===== config.mk =====
export PLATFORM = ihp-sg13g2
export DESIGN_NAME = wb_arb_flat
export DESIGN_NICKNAME = d
export VERILOG_FILES = /design/src/rtl/wb_pkg.sv /design/src/rtl/wb_arb_if.sv /design/src/rtl/wb_fifo.sv /design/src/rtl/wb_arb.sv /design/src/flat_wrapper.sv
export SDC_FILE = /design/constraint.sdc
export NUM_CORES = 1
export LEC_CHECK = 0
export BUFFER_PORTS_ARGS = -buffer_cell sg13g2_buf_2
export CORE_ASPECT_RATIO = 1.4
export CORE_MARGIN = 22
export CORE_UTILIZATION = 58
export DETAILED_ROUTE_END_ITERATION = 7
export PLACE_DENSITY = 0.82
export SETUP_SLACK_MARGIN = 0.4
export SYNTH_ARGS = -nofsm -noshare
export SYNTH_HDL_FRONTEND = slang
export SYNTH_HIERARCHICAL = 1
export SYNTH_SLANG_ARGS = --single-unit

===== constraint.sdc =====
create_clock -name i_clk -period 1.47 [get_ports i_clk]
set_clock_uncertainty 0.15 [all_clocks]
set_input_delay 0.0735 -clock i_clk [delete_from_list [all_inputs] [get_ports i_clk]]
set_output_delay 0.0735 -clock i_clk [all_outputs]
set_load 0.05 [all_outputs]

===== src/rtl/wb_pkg.sv =====
// Shared constants and types for the writeback arbiter slice: register index
// and data widths, source identifiers and the buffered writeback entry.
package wb_pkg;

  localparam int AW = 5;
  localparam int DW = 32;

  typedef enum logic {
    SRC_ALU = 1'b0,
    SRC_LSU = 1'b1
  } wb_src_e;

  // "reg" is a keyword, so the destination index field is called idx.
  typedef struct packed {
    logic [AW-1:0] idx;
    logic [DW-1:0] val;
  } wb_entry_t;

endpackage


===== src/rtl/wb_arb_if.sv =====
// Execute/memory-side handshakes and register-file writeback bus of wb_arb.
// The master modport is the producer/consumer side; slave is the arbiter.
interface wb_arb_if;
  import wb_pkg::*;

  logic          i_alu_valid;
  logic          o_alu_ready;
  logic [AW-1:0] i_alu_reg;
  logic [DW-1:0] i_alu_val;

  logic          i_lsu_valid;
  logic          o_lsu_ready;
  logic [AW-1:0] i_lsu_reg;
  logic [DW-1:0] i_lsu_val;

  logic          o_wb_en;
  logic [AW-1:0] o_wb_reg;
  logic [DW-1:0] o_wb_val;
  logic          o_busy;

  modport master (
    output i_alu_valid, i_alu_reg, i_alu_val,
    output i_lsu_valid, i_lsu_reg, i_lsu_val,
    input  o_alu_ready, o_lsu_ready,
    input  o_wb_en, o_wb_reg, o_wb_val, o_busy
  );

  modport slave (
    input  i_alu_valid, i_alu_reg, i_alu_val,
    input  i_lsu_valid, i_lsu_reg, i_lsu_val,
    output o_alu_ready, o_lsu_ready,
    output o_wb_en, o_wb_reg, o_wb_val, o_busy
  );

endinterface


===== src/rtl/wb_fifo.sv =====
// Per-source writeback FIFO: DEPTH entries (power of two, >= 2), count-based
// full/empty, pushes refused while full even if a pop happens that cycle.
module wb_fifo
  import wb_pkg::*;
#(
  parameter int DEPTH = 2
) (
  input  logic      i_clk,
  input  logic      i_rst_n,
  input  logic      i_push,
  input  wb_entry_t i_data,
  input  logic      i_pop,
  output wb_entry_t o_data,
  output logic      o_full,
  output logic      o_empty
);

  localparam int PW = $clog2(DEPTH);

  logic [PW-1:0] head;
  logic [PW-1:0] tail;
  logic [PW:0]   count;
  wb_entry_t     mem [DEPTH];
  logic          do_push;
  logic          do_pop;

  assign o_full  = (count == (PW+1)'(DEPTH));
  assign o_empty = (count == '0);
  assign do_push = i_push && !o_full;
  assign do_pop  = i_pop && !o_empty;
  assign o_data  = mem[head];

  // NOTE: sequential state uses non-blocking assignments so every register
  // samples pre-edge values, independent of process evaluation order.
  always_ff @(posedge i_clk or negedge i_rst_n) begin
    if (!i_rst_n) begin
      head  <= '0;
      tail  <= '0;
      count <= '0;
    end else begin
      if (do_push) tail <= tail + PW'(1);
      if (do_pop)  head <= head + PW'(1);
      count <= count + (PW+1)'(do_push) - (PW+1)'(do_pop);
    end
  end

  // NOTE: storage is deliberately not reset; count gates every read, so stale
  // contents are never observed and the array maps to plain registers/RAM.
  always_ff @(posedge i_clk) begin
    if (do_push) mem[tail] <= i_data;
  end

endmodule


===== src/rtl/wb_arb.sv =====
// Writeback arbiter: round-robin merge of ALU and LSU results into one
// registered register-file write port. Define WB_BYPASS_EN for read forwarding.
module wb_arb
  import wb_pkg::*;
#(
  parameter int DEPTH = 2
) (
  input  logic          i_clk,
  input  logic          i_rst_n,
  wb_arb_if.slave       bus
`ifdef WB_BYPASS_EN
  ,
  input  logic [AW-1:0] i_rd0_reg,
  input  logic [AW-1:0] i_rd1_reg,
  input  logic [DW-1:0] i_rf0_val,
  input  logic [DW-1:0] i_rf1_val,
  output logic [DW-1:0] o_rd0_val,
  output logic [DW-1:0] o_rd1_val
`endif
);

  wb_entry_t     alu_in, lsu_in;
  wb_entry_t     alu_head, lsu_head, pick;
  logic          alu_full, alu_empty, lsu_full, lsu_empty;
  logic          pop_alu, pop_lsu;
  wb_src_e       rr;
  logic          wb_en_q;
  logic [AW-1:0] wb_reg_q;
  logic [DW-1:0] wb_val_q;

  assign alu_in = '{idx: bus.i_alu_reg, val: bus.i_alu_val};
  assign lsu_in = '{idx: bus.i_lsu_reg, val: bus.i_lsu_val};

  wb_fifo #(.DEPTH(DEPTH)) u_alu_fifo (
    .i_clk   (i_clk),
    .i_rst_n (i_rst_n),
    .i_push  (bus.i_alu_valid),
    .i_data  (alu_in),
    .i_pop   (pop_alu),
    .o_data  (alu_head),
    .o_full  (alu_full),
    .o_empty (alu_empty)
  );

  wb_fifo #(.DEPTH(DEPTH)) u_lsu_fifo (
    .i_clk   (i_clk),
    .i_rst_n (i_rst_n),
    .i_push  (bus.i_lsu_valid),
    .i_data  (lsu_in),
    .i_pop   (pop_lsu),
    .o_data  (lsu_head),
    .o_full  (lsu_full),
    .o_empty (lsu_empty)
  );

  // Readiness comes from the registered counts only, never from this cycle's pop.
  assign bus.o_alu_ready = !alu_full;
  assign bus.o_lsu_ready = !lsu_full;

  // NOTE: every output of this block gets a default first, so no path leaves a
  // signal unassigned and no latch is inferred.
  always_comb begin
    pop_alu = 1'b0;
    pop_lsu = 1'b0;
    pick    = alu_head;
    if (!alu_empty && (lsu_empty || rr == SRC_ALU)) begin
      pop_alu = 1'b1;
    end else if (!lsu_empty) begin
      pop_lsu = 1'b1;
      pick    = lsu_head;
    end
  end

  // The pointer only moves on contention, handing priority to the loser.
  always_ff @(posedge i_clk or negedge i_rst_n) begin
    if (!i_rst_n) begin
      rr <= SRC_ALU;
    end else if (!alu_empty && !lsu_empty) begin
      rr <= pop_alu ? SRC_LSU : SRC_ALU;
    end
  end

  // Register-0 writes drain the FIFO but never strobe the register file.
  always_ff @(posedge i_clk or negedge i_rst_n) begin
    if (!i_rst_n) begin
      wb_en_q  <= 1'b0;
      wb_reg_q <= '0;
      wb_val_q <= '0;
    end else begin
      wb_en_q <= (pop_alu || pop_lsu) && (pick.idx != '0);
      if (pop_alu || pop_lsu) begin
        wb_reg_q <= pick.idx;
        wb_val_q <= pick.val;
      end
    end
  end

  assign bus.o_wb_en  = wb_en_q;
  assign bus.o_wb_reg = wb_reg_q;
  assign bus.o_wb_val = wb_val_q;
  assign bus.o_busy   = !alu_empty || !lsu_empty || wb_en_q;

`ifdef WB_BYPASS_EN
  // Forward the pending write during the cycle before the register file commits it.
  assign o_rd0_val = (wb_en_q && wb_reg_q == i_rd0_reg) ? wb_val_q : i_rf0_val;
  assign o_rd1_val = (wb_en_q && wb_reg_q == i_rd1_reg) ? wb_val_q : i_rf1_val;
`endif

endmodule


===== src/flat_wrapper.sv =====
// flat-port wrapper written by rule: the top's interface ports become plain ports
module wb_arb_flat import wb_pkg::*;
#(
  parameter int DEPTH = 2
)
  (i_clk, i_rst_n, bus_i_alu_valid, bus_i_alu_reg, bus_i_alu_val, bus_i_lsu_valid, bus_i_lsu_reg, bus_i_lsu_val, bus_o_alu_ready, bus_o_lsu_ready, bus_o_wb_en, bus_o_wb_reg, bus_o_wb_val, bus_o_busy);
  wb_arb_if bus_i ();
  input  logic i_clk;
  input  logic i_rst_n;
  input wire logic [$bits(bus_i.i_alu_valid)-1:0] bus_i_alu_valid;
  input wire logic [$bits(bus_i.i_alu_reg)-1:0] bus_i_alu_reg;
  input wire logic [$bits(bus_i.i_alu_val)-1:0] bus_i_alu_val;
  input wire logic [$bits(bus_i.i_lsu_valid)-1:0] bus_i_lsu_valid;
  input wire logic [$bits(bus_i.i_lsu_reg)-1:0] bus_i_lsu_reg;
  input wire logic [$bits(bus_i.i_lsu_val)-1:0] bus_i_lsu_val;
  output wire logic [$bits(bus_i.o_alu_ready)-1:0] bus_o_alu_ready;
  output wire logic [$bits(bus_i.o_lsu_ready)-1:0] bus_o_lsu_ready;
  output wire logic [$bits(bus_i.o_wb_en)-1:0] bus_o_wb_en;
  output wire logic [$bits(bus_i.o_wb_reg)-1:0] bus_o_wb_reg;
  output wire logic [$bits(bus_i.o_wb_val)-1:0] bus_o_wb_val;
  output wire logic [$bits(bus_i.o_busy)-1:0] bus_o_busy;
  assign bus_i.i_alu_valid = bus_i_alu_valid;
  assign bus_i.i_alu_reg = bus_i_alu_reg;
  assign bus_i.i_alu_val = bus_i_alu_val;
  assign bus_i.i_lsu_valid = bus_i_lsu_valid;
  assign bus_i.i_lsu_reg = bus_i_lsu_reg;
  assign bus_i.i_lsu_val = bus_i_lsu_val;
  assign bus_o_alu_ready = bus_i.o_alu_ready;
  assign bus_o_lsu_ready = bus_i.o_lsu_ready;
  assign bus_o_wb_en = bus_i.o_wb_en;
  assign bus_o_wb_reg = bus_i.o_wb_reg;
  assign bus_o_wb_val = bus_i.o_wb_val;
  assign bus_o_busy = bus_i.o_busy;
  wb_arb #(.DEPTH(DEPTH)) u_core (.i_clk(i_clk), .i_rst_n(i_rst_n), .bus(bus_i));
endmodule

===== ihp-sg13g2_excerpts/config.mk =====
# Excerpt of ihp-sg13g2/config.mk
# The design's config.mk overrides what is set with ?=.
export DONT_USE_CELLS += \
sg13g2_lgcp_1 \
sg13g2_sighold \
sg13g2_slgcp_1 \
sg13g2_dfrbp_2
export CORE_MARGIN ?= 17.5
export PLACE_DENSITY ?= 0.65
export MIN_ROUTING_LAYER    ?= Metal2
export MAX_ROUTING_LAYER    ?= Metal5

===== ihp-sg13g2_excerpts/tech.lef =====
# Excerpt of ihp-sg13g2/lef/sg13g2_tech.lef
LAYER Metal1
  TYPE ROUTING ;
  DIRECTION HORIZONTAL ;
  PITCH 0.42 ;
  WIDTH 0.16 ;
END Metal1
LAYER Metal2
  TYPE ROUTING ;
  DIRECTION VERTICAL ;
  PITCH 0.48 ;
  WIDTH 0.20 ;
END Metal2
LAYER Metal3
  TYPE ROUTING ;
  DIRECTION HORIZONTAL ;
  PITCH 0.42 ;
  WIDTH 0.20 ;
END Metal3
LAYER Metal4
  TYPE ROUTING ;
  DIRECTION VERTICAL ;
  PITCH 0.48 ;
  WIDTH 0.20 ;
END Metal4
LAYER Metal5
  TYPE ROUTING ;
  DIRECTION HORIZONTAL ;
  PITCH 0.42 ;
  WIDTH 0.20 ;
END Metal5
# Excerpt of ihp-sg13g2/lef/sg13g2_stdcell.lef
SITE CoreSite
  CLASS CORE ;
  SIZE 0.48 BY 3.78 ;
END CoreSite

===== ihp-sg13g2_excerpts/setRC.tcl =====
# Excerpt of ihp-sg13g2/setRC.tcl
# kohm/um and pF/um, for estimates until the routed wires are extracted.
set_layer_rc -layer Metal2 -resistance 2.53519E-03 -capacitance 1.69121E-04
set_layer_rc -layer Metal3 -resistance 1.54329E-03 -capacitance 1.82832E-04
set_layer_rc -layer Metal4 -resistance 6.31424E-04 -capacitance 1.66454E-04
set_layer_rc -layer Metal5 -resistance 6.84051E-04 -capacitance 8.57431E-05
set_wire_rc -signal -resistance 2.07259E-03 -capacitance 1.73072E-04
set_wire_rc -clock -resistance 2.48603E-03 -capacitance 1.44812E-04

===== ihp-sg13g2_excerpts/cells.lib =====
/* An excerpt, not the whole library; the values are those that the flow read. Cells: for some kinds
   of gate, the type with the most total area after synthesis. Some cells of the worst setup path
   after layout are included. Delay tables are given for some arcs of that path, cut to the rows and
   columns near its slews and loads. Where several tables fit an arc's edges, the slowest sets its
   delay; tables that set no delay on this path are left out. Further tables are examples, with
   their first few index points only. Everything else is left out. */
/* ihp-sg13g2/lib/sg13g2_stdcell_typ_1p20V_25C.lib */
library (sg13g2_stdcell_typ_1p20V_25C) {
  delay_model : table_lookup;
  capacitive_load_unit (1,pf);
  leakage_power_unit : "1pW";
  time_unit : "1ns";
  voltage_unit : "1V";
  input_threshold_pct_fall : 50;
  input_threshold_pct_rise : 50;
  nom_temperature : 25;
  nom_voltage : 1.2;
  output_threshold_pct_fall : 50;
  output_threshold_pct_rise : 50;
  slew_lower_threshold_pct_fall : 20;
  slew_lower_threshold_pct_rise : 20;
  slew_upper_threshold_pct_fall : 80;
  slew_upper_threshold_pct_rise : 80;
  operating_conditions (sg13g2_stdcell_typ_1p20V_25C) {
    process : 1;
    temperature : 25;
    voltage : 1.2;
  }
  lu_table_template (TIMING_DELAY_7x7ds1) {
    variable_1 : input_net_transition;
    variable_2 : total_output_net_capacitance;
  }
  power_lut_template (passive_POWER_7x1ds1) {
    variable_1 : input_transition_time;
  }
  cell (sg13g2_a221oi_1) {
    area : 14.5152;
    cell_leakage_power : 157.856;
    pin (Y) {
      direction : "output";
      function : "!((A1*A2)+(B1*B2)+C1)";
    }
    pin (A1) {
      direction : "input";
      capacitance : 0.00296655;
    }
    pin (A2) {
      direction : "input";
      capacitance : 0.00300247;
    }
    pin (B1) {
      direction : "input";
      capacitance : 0.00292453;
    }
    pin (B2) {
      direction : "input";
      capacitance : 0.00302059;
    }
    pin (C1) {
      direction : "input";
      capacitance : 0.0028559;
    }
  }
  cell (sg13g2_buf_8) {
    area : 23.5872;
    cell_leakage_power : 692.69;
    pin (X) {
      direction : "output";
      function : "A";
    }
    pin (A) {
      direction : "input";
      capacitance : 0.00856578;
    }
  }
  cell (sg13g2_dfrbpq_1) {
    area : 48.9888;
    cell_leakage_power : 510.516;
    pin (Q) {
      direction : "output";
      function : "IQ";
    }
    pin (CLK) {
      direction : "input";
      capacitance : 0.00276968;
      internal_power () {
        rise_power (passive_POWER_7x1ds1) {
          index_1 ("0.0186, 0.0966");
          values ( \
            "0.0110468, 0.0106605" \
          );
        }
      }
    }
    pin (D) {
      direction : "input";
      capacitance : 0.00141962;
    }
    pin (RESET_B) {
      direction : "input";
      capacitance : 0.00508666;
    }
    ff (IQ,IQN) {
      clear : "RESET_B'";
      clocked_on : "CLK";
      next_state : "D";
    }
  }
  cell (sg13g2_dfrbpq_2) {
    area : 50.8032;
    pin (Q) {
      direction : "output";
      function : "IQ";
      timing () {
        related_pin : "CLK";
        timing_sense : non_unate;
        timing_type : rising_edge;
        cell_fall (TIMING_DELAY_7x7ds1) {
          index_1 ("0.0186, 0.0966");
          index_2 ("0.001, 0.0468");
          values ( \
            "0.166796, 0.229169", \
            "0.204373, 0.266674" \
          );
        }
      }
    }
    pin (CLK) {
      direction : "input";
      capacitance : 0.00277906;
    }
    pin (D) {
      direction : "input";
      capacitance : 0.00142328;
    }
    pin (RESET_B) {
      direction : "input";
      capacitance : 0.00513072;
    }
    ff (IQ,IQN) {
      clear : "RESET_B'";
      clocked_on : "CLK";
      next_state : "D";
    }
  }
  cell (sg13g2_mux2_1) {
    area : 18.144;
    cell_leakage_power : 246.339;
    pin (X) {
      direction : "output";
      function : "(!S*A0)+(S*A1)";
    }
    pin (A0) {
      direction : "input";
      capacitance : 0.00278055;
    }
    pin (A1) {
      direction : "input";
      capacitance : 0.00288461;
    }
    pin (S) {
      direction : "input";
      capacitance : 0.00505031;
    }
  }
  cell (sg13g2_nor2_2) {
    area : 10.8864;
    pin (Y) {
      direction : "output";
      function : "!(A+B)";
      timing () {
        related_pin : "A";
        timing_sense : negative_unate;
        timing_type : combinational;
        cell_rise (TIMING_DELAY_7x7ds1) {
          index_1 ("0.0186, 0.0966");
          index_2 ("0.001, 0.0234");
          values ( \
            "0.0393946, 0.106203", \
            "0.0627281, 0.136898" \
          );
        }
      }
    }
    pin (A) {
      direction : "input";
      capacitance : 0.00580332;
    }
    pin (B) {
      direction : "input";
      capacitance : 0.00560432;
    }
  }
  cell (sg13g2_o21ai_1) {
    area : 9.072;
    pin (Y) {
      direction : "output";
      function : "!((A1+A2)*B1)";
      timing () {
        related_pin : "B1";
        timing_sense : negative_unate;
        timing_type : combinational;
        when : "(!A1 * A2)";
        cell_fall (TIMING_DELAY_7x7ds1) {
          index_1 ("0.0186, 0.0966, 0.174");
          index_2 ("0.001, 0.0234, 0.039");
          values ( \
            "0.0305325, 0.125421, 0.189685", \
            "0.0513187, 0.164905, 0.230136", \
            "0.0623565, 0.198658, 0.268314" \
          );
        }
      }
    }
    pin (A1) {
      direction : "input";
      capacitance : 0.00337155;
    }
    pin (A2) {
      direction : "input";
      capacitance : 0.0033406;
    }
    pin (B1) {
      direction : "input";
      capacitance : 0.00320963;
    }
  }
  cell (sg13g2_or2_1) {
    area : 9.072;
    pin (X) {
      direction : "output";
      function : "(A+B)";
      timing () {
        related_pin : "B";
        timing_sense : positive_unate;
        timing_type : combinational;
        cell_rise (TIMING_DELAY_7x7ds1) {
          index_1 ("0.0186, 0.0966");
          index_2 ("0.001, 0.0234, 0.039");
          values ( \
            "0.0521907, 0.117816, 0.161141", \
            "0.0863646, 0.152687, 0.196159" \
          );
        }
      }
    }
    pin (A) {
      direction : "input";
      capacitance : 0.00246875;
    }
    pin (B) {
      direction : "input";
      capacitance : 0.00229712;
    }
  }
}

Cells and area after synthesis, for the excerpt's cell types
{"cell": "dfrbpq_1", "n": 195, "total_area_um2": 9552.8}
{"cell": "mux2_1", "n": 222, "total_area_um2": 4028.0}
{"cell": "a221oi_1", "n": 38, "total_area_um2": 551.6}
{"cell": "buf_8", "n": 17, "total_area_um2": 401.0}
{"cell": "o21ai_1", "n": 13, "total_area_um2": 117.9}
{"cell": "or2_1", "n": 1, "total_area_um2": 9.1}
{"cell": "other types (19)", "n": 223, "total_area_um2": 1883.3}
{"cell": "total", "n": 709, "total_area_um2": 16543.7}

Cell delays on the worst setup path of the routed design
Extracted parasitics: loads include the wires, and delays are computed at the effective capacitance, not at the whole load.
{"block": "layout_path_start", "kind": "flip-flop to flip-flop", "launch_clock_arrival_ns": 0.3634}
{"cell": "dfrbpq_2", "pins": "CLK -> Q", "edge_in_out": "rise -> fall", "input_wire_delay_ns": 0.0000, "input_transition_ns": 0.0270, "fanout": 2, "load_pF": 0.0169, "arc_delay_ns": 0.1924, "out_arrival_ns": 0.5558}
{"cell": "nor2_2", "pins": "A -> Y", "edge_in_out": "fall -> rise", "input_wire_delay_ns": 0.0002, "input_transition_ns": 0.0388, "fanout": 3, "load_pF": 0.0133, "arc_delay_ns": 0.0832, "out_arrival_ns": 0.6392}
{"cell": "buf_2", "pins": "A -> X", "edge_in_out": "rise -> rise", "input_wire_delay_ns": 0.0001, "input_transition_ns": 0.0728, "fanout": 2, "load_pF": 0.0138, "arc_delay_ns": 0.1018, "out_arrival_ns": 0.7411}
{"cell": "or2_1", "pins": "B -> X", "edge_in_out": "rise -> rise", "input_wire_delay_ns": 0.0002, "input_transition_ns": 0.0402, "fanout": 2, "load_pF": 0.0069, "arc_delay_ns": 0.0789, "out_arrival_ns": 0.8202}
{"cell": "and2_2", "pins": "B -> X", "edge_in_out": "rise -> rise", "input_wire_delay_ns": 0.0001, "input_transition_ns": 0.0408, "fanout": 3, "load_pF": 0.0405, "arc_delay_ns": 0.1628, "out_arrival_ns": 0.9831}
{"cell": "buf_16", "pins": "A -> X", "edge_in_out": "rise -> rise", "input_wire_delay_ns": 0.0004, "input_transition_ns": 0.0974, "fanout": 7, "load_pF": 0.1034, "arc_delay_ns": 0.1140, "out_arrival_ns": 1.0975}
{"cell": "buf_16", "pins": "A -> X", "edge_in_out": "rise -> rise", "input_wire_delay_ns": 0.0007, "input_transition_ns": 0.0408, "fanout": 4, "load_pF": 0.0239, "arc_delay_ns": 0.0712, "out_arrival_ns": 1.1695}
{"cell": "nor2_2", "pins": "A -> Y", "edge_in_out": "rise -> fall", "input_wire_delay_ns": 0.0001, "input_transition_ns": 0.0209, "fanout": 1, "load_pF": 0.0055, "arc_delay_ns": 0.0299, "out_arrival_ns": 1.1994}
{"cell": "a21oi_1", "pins": "A2 -> Y", "edge_in_out": "fall -> rise", "input_wire_delay_ns": 0.0000, "input_transition_ns": 0.0334, "fanout": 1, "load_pF": 0.0078, "arc_delay_ns": 0.1004, "out_arrival_ns": 1.2998}
{"cell": "o21ai_1", "pins": "B1 -> Y", "edge_in_out": "rise -> fall", "input_wire_delay_ns": 0.0001, "input_transition_ns": 0.0887, "fanout": 1, "load_pF": 0.0059, "arc_delay_ns": 0.0734, "out_arrival_ns": 1.3734}
{"block": "layout_path_end", "arrival_ns": 1.3734, "t_required_ns": 1.5692, "slack_ns": 0.1958}

==> reports/qor.yml <==
outcome: "complete, but fails checks"
violations: "max-fanout violations"
fp.dieW_um: 187
grt_pass1_vias: 7600
synth_cell_types: 25
fin_crit_ns: 1.27
core_area_um2: 28000
drt-vias-per-instance: 6.16
ctsHtreeMaxLevel: 5
finalInstanceArea_um2: 24200
layout-drive-gt1-share: 0.272
grt_pass1_wl_um: 56400
cp.required_ns: 1.57
wl_metal2_um: 22700
ys_ff_latch: 195
dp_hpwl_um: 24600
drv_slew: 0
rows: 52
pin_count: 119
cts_sinks: 195
fin_crit_sh: 0.867
place_area_um2: 18800
wl_metal4_um: 3460
clkTransAtPathRegs_ns: 0.03
routed_wirelength_um: 40500
drv_fanout: 1
overflow: 0
worst_slew_pin_slew_ns: 0.258
maxCapViolCount: 0
crit_type: "reg -> reg"
finalHoldViolCount: 0
diodes: 0
initial_core_util: 0.590
area_delta_synth_final_pct: 46.1
startpoint: "u_core/u_alu_fifo/count[0]$_DFF_PN0_"
drcViolationCount: 0
tap_cells: 0
gr-usage-all-layers: 0.112
yosys_warnings: 6
portBuffers: 118
insertion_delay_ns: 0.37
clock.fmax_mhz: 785
grt_max_degree: 17
final_nets: 1295
die_y_um: 244
crit_arrival_ns: 1.37
highest_layer: "Metal5"
slew_headroom: 0.897
finalSetupViolCount: 0
syn_avg_cell_area_um2: 23.3
num_vias: 7513
avgRoutedWirePerCell_um: 33.2
leakagePower_nw: 537
fin_util: 0.863
crit_fanout: 7
r2r-start: "u_core/u_alu_fifo/count[0]$_DFF_PN0_"
cts_buffers: 49
wl_metal3_um: 14300
gp_congestion: 0.537
irDropWorstVdd_v: 0.0215
timing.setup.tns_ns: 0
drtIter0Drc: 518
hold_class: "in -> reg"
die-area_um2: 45500
ctsRootBufferMaster: "buf_8"
end_kind: "flop"
rsz0062_at_grt: "yes"
min_from: "bus_i_lsu_val[30]"
netlist_instances: 709
final_antenna_net_count: 0
detail_route.first_pass.iterations: 5
antenna_found_initial: 0
p_per_area_nw_per_um2: 1210
netlist_area_um2: 16500
tritoncts: "done"
cp-start-kind: "flop"
cts_buffer_depth: 3
seq_area_frac_synth: 0.577
cell usage after synthesis:
| master | n | area (um^2) |
|---|---|---|
| and2_1 | 3 | 27.2 |
| nand3b_1 | 1 | 12.7 |
| o21ai_1 | 13 | 118 |
| inv_1 | 45 | 245 |
| xnor2_1 | 2 | 29.0 |
| nor3_2 | 4 | 65.3 |
| buf_8 | 17 | 401 |
| buf_4 | 4 | 58.1 |
| mux2_1 | 222 | 4030 |
| buf_2 | 8 | 72.6 |
| a21o_1 | 1 | 12.7 |
| or2_1 | 1 | 9.07 |
| nor3_1 | 33 | 299 |
| a221oi_1 | 38 | 552 |
| tiehi | 2 | 14.5 |
| nor2_1 | 10 | 72.6 |
| nand2b_1 | 9 | 81.6 |
| a21oi_1 | 39 | 354 |
| nor2b_2 | 2 | 25.4 |
| xor2_1 | 1 | 14.5 |
| nand3_1 | 3 | 27.2 |
| nor4_1 | 1 | 10.9 |
| buf_1 | 21 | 152 |
| dfrbpq_1 | 195 | 9550 |
| nor2b_1 | 34 | 308 |
per-stage QoR:
step                total power [mW]  instances  hold WS, ns  setup slack [ns]
finish                          29.3       1220        0.113             0.196
global route                    30.4       1220       0.0934             0.122
CTS                             27.9       1204       0.0933             0.146
detailed placement              20.5       1014        0.121             0.124
global placement                20.3       1014        0.119             0.142
floorplan                       18.4        855       0.0205             0.323
report_power, final:
part	total, mW	internal, mW	switching (mW)
Clock	4.91	3.25	1.66
Combinational	12.2	6.83	5.40
Sequential	12.2	11.0	1.17
worst paths after layout:
path | end | slack [ns] | cells after the start
min in group asynchronous | u_core/u_lsu_fifo/count[1]$_DFF_PN0_ | 0.35 | 3
worst min-delay path | u_core/u_lsu_fifo/mem[1][30]$_DFFE_PP_ | 0.11 | 3
max in group asynchronous | u_core/u_alu_fifo/tail$_DFFE_PN0P_ | 0.67 | 3
worst max-delay path | u_core/u_lsu_fifo/count[0]$_DFF_PN0_ | 0.20 | 9
worst max register to register | u_core/u_lsu_fifo/count[0]$_DFF_PN0_ | 0.20 | 9
worst min register to register | u_core/u_alu_fifo/mem[0][4]$_DFFE_PP_ | 0.17 | 1
metal layers:
metal / GRT usage / up-vias
Metal3: 0.140 / 409
Metal4: 0.0141 / 6
Metal5: 0 / -
Metal1: - / 3583
Metal2: 0.316 / 3515
cell type report:
cell class                      instances  area, um^2
Inverter                               45         250
Clock buffer                           51        1520
Multi-Input combinational cell        417        6190
Fill cell                             725        3840
Sequential cell                       195        9560
Tie cell                              148        1070
Timing Repair Buffer                  361        5560
Clock inverter                          3        16.3
cell families (layout without fill, tap and decap cells):
family / after synthesis / in the layout / synth area share
buffers and inverters: 95 / 460 / 0.0562
multiplexers: 222 / 222 / 0.243
AO/OA/AOI/OAI: 91 / 91 / 0.0626
AND/OR/NAND/NOR: 101 / 101 / 0.0568
flip-flops: 195 / 195 / 0.577
XOR/XNOR: 3 / 3 / 0.00263
other: 2 / 148 / 0.000877
cells in the final DEF (no fill, tap or decap), types with 6 or more instances in the layout:
master,count
o21ai_1,13
nor3_1,33
a221oi_1,38
inv_1,45
mux2_1,212
a21oi_2,7
buf_2,140
nand2b_1,9
dfrbpq_1,189
dlygate4sd3_1,77
buf_8,90
dfrbpq_2,6
nor2b_1,16
tiehi,148
buf_16,43
buf_1,58
nor2_1,7
nor2b_2,20
mux2_2,10
a21oi_1,32
worst max-delay path: stages, from the launching register on:
cell	delay (ns)
dfrbpq_2	0.19
nor2_2	0.08
buf_2	0.10
or2_1	0.08
and2_2	0.16
buf_16	0.11
buf_16	0.07
nor2_2	0.03
a21oi_1	0.10
o21ai_1	0.07
what timing repair did:
item	in CTS	in global routing
hold buffers	77	0
resized for setup	196	64
endpoints found under the setup margin	185	198
pin swaps	42	24
hold endpoints to repair	159	0
setup buffers	59	16
Power figures use the tool's default switching activity.
